`config.mk`:
```
export PLATFORM = ihp-sg13g2
export DESIGN_NAME = continuous_monitoring_sys_flat
export DESIGN_NICKNAME = d
export VERILOG_FILES = /design/src/rtl/continuous_monitoring_sys_if.sv /design/src/rtl/continuous_monitoring_sys.sv /design/src/flat_wrapper.sv
export SDC_FILE = /design/constraint.sdc
export NUM_CORES = 2
export LEC_CHECK = 0
export ABC_AREA = 0
export BUFFER_PORTS_ARGS = -buffer_cell sg13g2_buf_2
export CELL_PAD_IN_SITES_DETAIL_PLACEMENT = 1
export CELL_PAD_IN_SITES_GLOBAL_PLACEMENT = 2
export CORE_UTILIZATION = 42
export CTS_CLUSTER_DIAMETER = 150
export CTS_CLUSTER_SIZE = 8
export DETAILED_ROUTE_END_ITERATION = 10
export PLACE_DENSITY_LB_ADDON = 0.1
export SYNTH_ARGS = -nofsm -noshare
export SYNTH_HDL_FRONTEND = slang
export SYNTH_SLANG_ARGS = --single-unit
```
`constraint.sdc`:
```
create_clock -name clk -period 5.5 [get_ports clk]
set_clock_uncertainty 0.15 [all_clocks]
set_input_delay 1.375 -clock clk [delete_from_list [all_inputs] [get_ports clk]]
set_output_delay 1.375 -clock clk [all_outputs]
set_load 0.02 [all_outputs]
```
`src/rtl/continuous_monitoring_sys_if.sv`:
```
// Trace packet stream from the commit monitor to the downstream FIFO/DMA.
interface continuous_monitoring_sys_if #(
    parameter int AXI_DATA_WIDTH = 1024
) ();
    logic                      tvalid;
    logic                      tready;
    logic [AXI_DATA_WIDTH-1:0] tdata;
    logic                      tlast;

    modport master (output tvalid, output tdata, output tlast, input tready);
    modport slave  (input tvalid, input tdata, input tlast, output tready);
endinterface

```
`src/rtl/continuous_monitoring_sys.sv`:
```
// Commit-trace monitor: packs each new committed instruction with a timestamp and
// per-event counts into one stream word; start/end PC triggers gate tracing.
module continuous_monitoring_sys #(
    parameter int XLEN                                = 64,
    parameter int AXI_DATA_WIDTH                      = 1024,
    parameter int NUM_EVENTS                          = 115,
    parameter int EVENT_COUNTER_WIDTH                 = 7,
    parameter bit CTRL_WRITE_ENABLE_POSEDGE_TRIGGERED = 1'b1
) (
    input  logic                      clk,
    input  logic                      rst,
    input  logic [31:0]               i_instr,
    input  logic [XLEN-1:0]           i_pc,
    input  logic                      i_pc_valid,
    input  logic [NUM_EVENTS-1:0]     i_performance_events,
    input  logic                      i_en,
    input  logic [7:0]                i_ctrl_addr,
    input  logic [63:0]               i_ctrl_wdata,
    input  logic                      i_ctrl_write_enable,
    input  logic [31:0]               i_tlast_interval,
    continuous_monitoring_sys_if.master m_axis
);
    localparam int          CW       = EVENT_COUNTER_WIDTH;
    localparam int          CNT_BITS = NUM_EVENTS * CW;
    localparam int          PC_LO    = CNT_BITS;
    localparam int          CYC_LO   = PC_LO + XLEN;
    localparam int          INS_LO   = CYC_LO + 64;
    localparam logic [31:0] WFI      = 32'h10500073;

    logic                      r_we_d;
    logic                      r_start_en;
    logic                      r_end_en;
    logic [XLEN-1:0]           r_start_addr;
    logic [XLEN-1:0]           r_end_addr;
    logic                      r_tracing;
    logic                      r_first;
    logic [XLEN-1:0]           r_last_pc;
    logic [CNT_BITS-1:0]       r_cnt;
    logic [63:0]               r_cyc;
    logic [31:0]               r_item;
    logic                      r_tvalid;
    logic                      r_tlast;
    logic [AXI_DATA_WIDTH-1:0] r_tdata;

    logic                      w_wr;
    logic                      w_start_hit;
    logic                      w_end_hit;
    logic                      w_new;
    logic                      w_cap_req;
    logic                      w_accept;
    logic                      w_cap;
    logic [31:0]               w_idx;
    logic                      w_tlast_new;
    logic [CNT_BITS-1:0]       w_sum;
    logic [CNT_BITS-1:0]       w_cnt_next;
    logic [AXI_DATA_WIDTH-1:0] w_pkt;

    assign w_wr        = CTRL_WRITE_ENABLE_POSEDGE_TRIGGERED ? (i_ctrl_write_enable && !r_we_d)
                                                             : i_ctrl_write_enable;
    assign w_start_hit = r_start_en && i_pc_valid && (i_pc == r_start_addr);
    assign w_end_hit   = r_end_en && i_pc_valid && (i_pc == r_end_addr);
    assign w_new       = i_pc_valid && (r_first || (i_pc != r_last_pc));
    assign w_cap_req   = i_en && (r_tracing || w_start_hit) && w_new && (i_instr != WFI);
    assign w_accept    = r_tvalid && m_axis.tready;
    assign w_cap       = w_cap_req && (!r_tvalid || m_axis.tready);

    // A packet loaded while the current one is accepted is the next item in the burst.
    assign w_idx       = w_accept ? (r_tlast ? 32'd0 : r_item + 32'd1) : r_item;
    assign w_tlast_new = (i_tlast_interval <= 32'd1) || (w_idx == i_tlast_interval - 32'd1);

    always_comb begin
        logic [CW-1:0] v_c;
        v_c        = '0;
        w_sum      = '0;
        w_cnt_next = '0;
        for (int i = 0; i < NUM_EVENTS; i++) begin
            v_c = r_cnt[i*CW +: CW];
            w_sum[i*CW +: CW] = (i_en && i_performance_events[i] && (v_c != '1)) ? v_c + 1'b1 : v_c;
            w_cnt_next[i*CW +: CW] = w_cap ? CW'(i_performance_events[i]) : w_sum[i*CW +: CW];
        end
        w_pkt                  = '0;
        w_pkt[CNT_BITS-1:0]    = w_sum;
        w_pkt[PC_LO +: XLEN]   = i_pc;
        w_pkt[CYC_LO +: 64]    = r_cyc;
        w_pkt[INS_LO +: 32]    = i_instr;
    end

    always_ff @(posedge clk) begin
        if (rst) begin
            r_we_d       <= 1'b0;
            r_start_en   <= 1'b0;
            r_end_en     <= 1'b0;
            r_start_addr <= '0;
            r_end_addr   <= '0;
            r_tracing    <= 1'b1;
            r_first      <= 1'b1;
            r_last_pc    <= '0;
            r_cnt        <= '0;
            r_cyc        <= '0;
        end else begin
            r_we_d <= i_ctrl_write_enable;
            r_cyc  <= r_cyc + 64'd1;
            r_cnt  <= w_cnt_next;
            if (w_wr) begin
                case (i_ctrl_addr)
                    8'd0:    r_start_en   <= i_ctrl_wdata[0];
                    8'd1:    r_end_en     <= i_ctrl_wdata[0];
                    8'd2:    r_start_addr <= i_ctrl_wdata[XLEN-1:0];
                    8'd3:    r_end_addr   <= i_ctrl_wdata[XLEN-1:0];
                    default: ;
                endcase
            end
            if (i_pc_valid) begin
                r_last_pc <= i_pc;
                r_first   <= 1'b0;
            end
            // Later assignments win: the end trigger still emits its own packet first.
            if (w_wr && (i_ctrl_addr == 8'd0) && i_ctrl_wdata[0])
                r_tracing <= 1'b0;
            if (w_start_hit)
                r_tracing <= 1'b1;
            if (w_end_hit)
                r_tracing <= 1'b0;
        end
    end

    always_ff @(posedge clk) begin
        if (rst) begin
            r_tvalid <= 1'b0;
            r_tlast  <= 1'b0;
            r_tdata  <= '0;
            r_item   <= '0;
        end else begin
            if (w_accept)
                r_item <= r_tlast ? 32'd0 : r_item + 32'd1;
            if (w_cap) begin
                r_tvalid <= 1'b1;
                r_tdata  <= w_pkt;
                r_tlast  <= w_tlast_new;
            end else if (w_accept) begin
                r_tvalid <= 1'b0;
            end
        end
    end

    assign m_axis.tvalid = r_tvalid;
    assign m_axis.tdata  = r_tdata;
    assign m_axis.tlast  = r_tlast;
endmodule

```
`src/flat_wrapper.sv`:
```
// flat-port wrapper written by rule: the top's interface ports become plain ports
module continuous_monitoring_sys_flat 
#(
    parameter int XLEN                                = 64,
    parameter int AXI_DATA_WIDTH                      = 1024,
    parameter int NUM_EVENTS                          = 115,
    parameter int EVENT_COUNTER_WIDTH                 = 7,
    parameter bit CTRL_WRITE_ENABLE_POSEDGE_TRIGGERED = 1'b1
)
  (clk, rst, i_instr, i_pc, i_pc_valid, i_performance_events, i_en, i_ctrl_addr, i_ctrl_wdata, i_ctrl_write_enable, i_tlast_interval, m_axis_tvalid, m_axis_tdata, m_axis_tlast, m_axis_tready);
  continuous_monitoring_sys_if #(.AXI_DATA_WIDTH(AXI_DATA_WIDTH)) m_axis_i ();
  input  logic clk;
  input  logic rst;
  input  logic [31:0] i_instr;
  input  logic [XLEN-1:0] i_pc;
  input  logic i_pc_valid;
  input  logic [NUM_EVENTS-1:0] i_performance_events;
  input  logic i_en;
  input  logic [7:0] i_ctrl_addr;
  input  logic [63:0] i_ctrl_wdata;
  input  logic i_ctrl_write_enable;
  input  logic [31:0] i_tlast_interval;
  output wire logic [$bits(m_axis_i.tvalid)-1:0] m_axis_tvalid;
  output wire logic [$bits(m_axis_i.tdata)-1:0] m_axis_tdata;
  output wire logic [$bits(m_axis_i.tlast)-1:0] m_axis_tlast;
  input wire logic [$bits(m_axis_i.tready)-1:0] m_axis_tready;
  assign m_axis_tvalid = m_axis_i.tvalid;
  assign m_axis_tdata = m_axis_i.tdata;
  assign m_axis_tlast = m_axis_i.tlast;
  assign m_axis_i.tready = m_axis_tready;
  continuous_monitoring_sys #(.XLEN(XLEN), .AXI_DATA_WIDTH(AXI_DATA_WIDTH), .NUM_EVENTS(NUM_EVENTS), .EVENT_COUNTER_WIDTH(EVENT_COUNTER_WIDTH), .CTRL_WRITE_ENABLE_POSEDGE_TRIGGERED(CTRL_WRITE_ENABLE_POSEDGE_TRIGGERED)) u_core (.clk(clk), .rst(rst), .i_instr(i_instr), .i_pc(i_pc), .i_pc_valid(i_pc_valid), .i_performance_events(i_performance_events), .i_en(i_en), .i_ctrl_addr(i_ctrl_addr), .i_ctrl_wdata(i_ctrl_wdata), .i_ctrl_write_enable(i_ctrl_write_enable), .i_tlast_interval(i_tlast_interval), .m_axis(m_axis_i));
endmodule
```
==> impl_metrics.ini <==
[status]
outcome = complete, but fails checks
violations = max-fanout violations

[min_path]
hp-class = flop to flop
min_to = u_core.m_axis.tdata[902]
hold_start = u_core.m_axis.tdata[902]
worstHoldPathCells = 2

[floorplanning]
fp-row-count = 174
core_um2 = 435000
taps = 0
initial_core_util = 0.423
die_w_um = 697
fp.dieH_um = 697
pin_count = 1347
die_area_um2 = 485000

[power_and_ir_drop]
p_int_w = 0.0308
seqPwrFrac = 0.567
clkPwrFrac = 0.377
power.switching_w = 0.00652
leakage_nw = 13300
power.density_nw_per_um2 = 171
peakVddDrop_v = 0.00629
power_frac_comb = 0.056
swShare = 0.175

[sta]
fmax_ghz = 0.223
final_hold_viol_count = 0
tightest_slew_ps = 1070
setup-tns-final_ps = 0
relSlewSlack = 0.575
setup_viol = 0
finalCritPeriodShare = 0.814
finalCriticalPeriod_ps = 4480
maxSlewViolCount = 0
drv_fanout = 1
rsz0062_at_grt = no

[synthesis]
synth.most_common_cell = nor2_1
synth_top_area_frac = 0.550
synth_warnings = 1
synthFlopType = dfrbpq_1
synthTopCellsByArea = dfrbpq_1 (55%), nor2_1 (9.3%), nand2_1 (6.5%)
synth_cells = 10925
synth_area_um2 = 184000
synth_seq_cells = 2065
synth.distinct_cells = 38
synth_commonest_cells = nor2_1 (2,360), dfrbpq_1 (2,065), nand2_1 (1,643), buf_1 (730), a21oi_1 (683)
synth_area_per_cell_um2 = 16.8
synth_top_area_cell = dfrbpq_1
ys_seq_area_frac = 0.550

[worst_setup_path]
critPathRequiredTime_ps = 5690
r2r_start = u_core.r_start_addr[31]
r2r_cells = 13
slowest_stage = nand2_1
cpMostUsedCell = buf_1
reg2reg_to = u_core.r_cnt[376]
path_cells = buf_2 -> xor2_1 -> nor4_1 -> nand4_1 -> nor3_1 -> nand4_1 -> a21o_1 -> nand2_1 -> buf_8 -> buf_1 -> buf_1 -> buf_1 -> buf_1 -> nor2_1
setup.worst_path.start_class = input pin
cp.arrival_ps = 4670
crit_fanout = 8
critical_path_class = input pin to flop
crit_start = i_pc[56]
max_stage_delay_ps = 480
r2r_slack_ps = 1860
endpoint_kind = flop

[clocking]
htree_levels = 6
clkLatencyLatePin_ps = 480
cts_root_buf = buf_16
cts_resized = 0
clk_pin_slew_ps = 20
clock_sinks = 2065
cts_buffer_depth = 4
postCtsSetupBuffers = 0
numCtsBuffers = 340
cts_hold_buf = 0
cts_tree = done

[global_route]
grt_start_max_net_pins = 17
grt_first_pass_wirelength_um = 683000
overflow = 0
grt_antenna_before_repair = 13
grt.total_usage = 0.122
grt_pass1_vias = 83673

[layout]
layout.cells.non_filler = 14334
fin_nets = 14640
layout-drive-gt1-share = 0.120
synthToLayoutAreaGrowth_pct = 19.0

[detailed_routing]
drc = 0
antenna_left = 0
vias = 78288
dr.pass1.iters = 6
post_drt_wl_per_cell_um = 33.2
drtIter0Drc = 3885
via_per_inst = 5.46
wl_um = 476000

[placement]
numPortBuffers = 1287
gp_congestion = 0.570
dp.cells = 13977
hpwl_um = 395000

[job]
cap_violations = 0
==> worst max-delay path, delay by kind of cell <==
family                 cells  cell delay [ps]
XOR/XNOR                   1              140
buffers and inverters      6             1130
AND/OR/NAND/NOR            6             1540
AO/OA/AOI/OAI              1              470
==> routing by layer <==
metal | wire (um) | GRT usage | vias up
Metal1 | - | - | 41264
Metal2 | 241000 | 0.280 | 35980
Metal3 | 225000 | 0.211 | 1016
Metal4 | 9800 | 0.00357 | 28
Metal5 | 292 | 0 | -
==> layout by cell type, fill, tap and decap left out, types with 12 or more instances in the layout <==
| master | Yosys | final |
|---|---|---|
| tiehi | 1 | 2065 |
| nor4_1 | 51 | 51 |
| o21ai_1 | 539 | 539 |
| xnor2_1 | 304 | 304 |
| nand3_1 | 359 | 359 |
| buf_1 | 730 | 809 |
| and2_1 | 60 | 60 |
| xor2_1 | 593 | 593 |
| and4_1 | 27 | 27 |
| buf_8 | 278 | 12 |
| nand2b_1 | 60 | 60 |
| buf_2 | 82 | 1326 |
| nor3_1 | 352 | 352 |
| dfrbpq_1 | 2065 | 2065 |
| buf_16 | 5 | 351 |
| mux2_1 | 24 | 24 |
| inv_1 | 106 | 107 |
| nand2_1 | 1643 | 1643 |
| nor2b_1 | 133 | 133 |
| tielo | 1 | 59 |
| a21o_1 | 12 | 12 |
| nor2_1 | 2360 | 2360 |
| and3_1 | 99 | 99 |
| a22oi_1 | 46 | 46 |
| a21oi_1 | 683 | 683 |
| nand4_1 | 120 | 120 |
==> power groups by stage <==
| stage | sequential [W] | combinational (W) | clock, W |
|---|---|---|---|
| 2_1_floorplan | 0.0214 | 0.00135 | 0 |
| 3_3_place_gp | 0.0213 | 0.00202 | 0 |
| 3_5_place_dp | 0.0214 | 0.00206 | 0 |
| 4_1_cts | 0.0212 | 0.00207 | 0.0142 |
| 5_1_grt | 0.0212 | 0.00232 | 0.0148 |
| 6_report | 0.0212 | 0.00208 | 0.0141 |
==> through the flow <==
step           power, W  hold WS [ps]  instance area, um^2  setup slack (ps)  utilization
3_3_place_gp     0.0234           136               203000               639        0.467
5_1_grt          0.0383           161               219000               788        0.503
6_report         0.0374           146               219000              1020        0.503
2_1_floorplan    0.0227           123               199000              2320            -
3_5_place_dp     0.0234           140               203000               409        0.467
4_1_cts          0.0375           148               219000              1060        0.503
==> cell families (layout without fill, tap and decap cells) <==
| logic type | Yosys count | after routing | share of synthesized area |
|---|---|---|---|
| compound gates | 1289 | 1289 | 0.0645 |
| xor+xnor | 897 | 897 | 0.0708 |
| buf+inv | 1332 | 2613 | 0.0832 |
| flops | 2065 | 2065 | 0.550 |
| mux | 24 | 24 | 0.00237 |
| other cells | 2 | 2130 | 0.0000789 |
| simple gates | 5316 | 5316 | 0.229 |
==> layout make-up <==
type                    instances  area (um^2)
repair buffers               2156        18300
multi-input cells            7526        67400
tie cells                    2124        15400
clock inverters                 1         5.44
clock buffers                 350        15900
diodes                          6         32.7
inverters                     106          577
flip-flops and latches       2065       101000
fillers                     29194       216000
==> sequential cells by signal, indices dropped and copies added (netlist names) <==
signal                count
u_core.r_last_pc         64
u_core.r_we_d             1
u_core.r_start_en         1
u_core.r_start_addr      64
u_core.m_axis.tlast       1
u_core.r_end_en           1
u_core.r_item            32
u_core.r_cyc             64
u_core.m_axis.tvalid      1
u_core.r_tracing          1
u_core.r_cnt            805
u_core.m_axis.tdata     965
u_core.r_end_addr        64
u_core.r_first            1
==> how the worst max path moves through the flow <==
stage,endpoint,slack [ps],depth (start not counted)
after floorplan,u_core.m_axis.tlast,2320,14
after global placement,u_core.r_cnt[691],640,12
after detailed placement,u_core.r_cnt[376],410,14
after CTS,u_core.r_cnt[376],1060,14
after global routing,u_core.r_cnt[376],790,14
final,u_core.r_cnt[376],1020,14
Power figures use the tool's default switching activity.
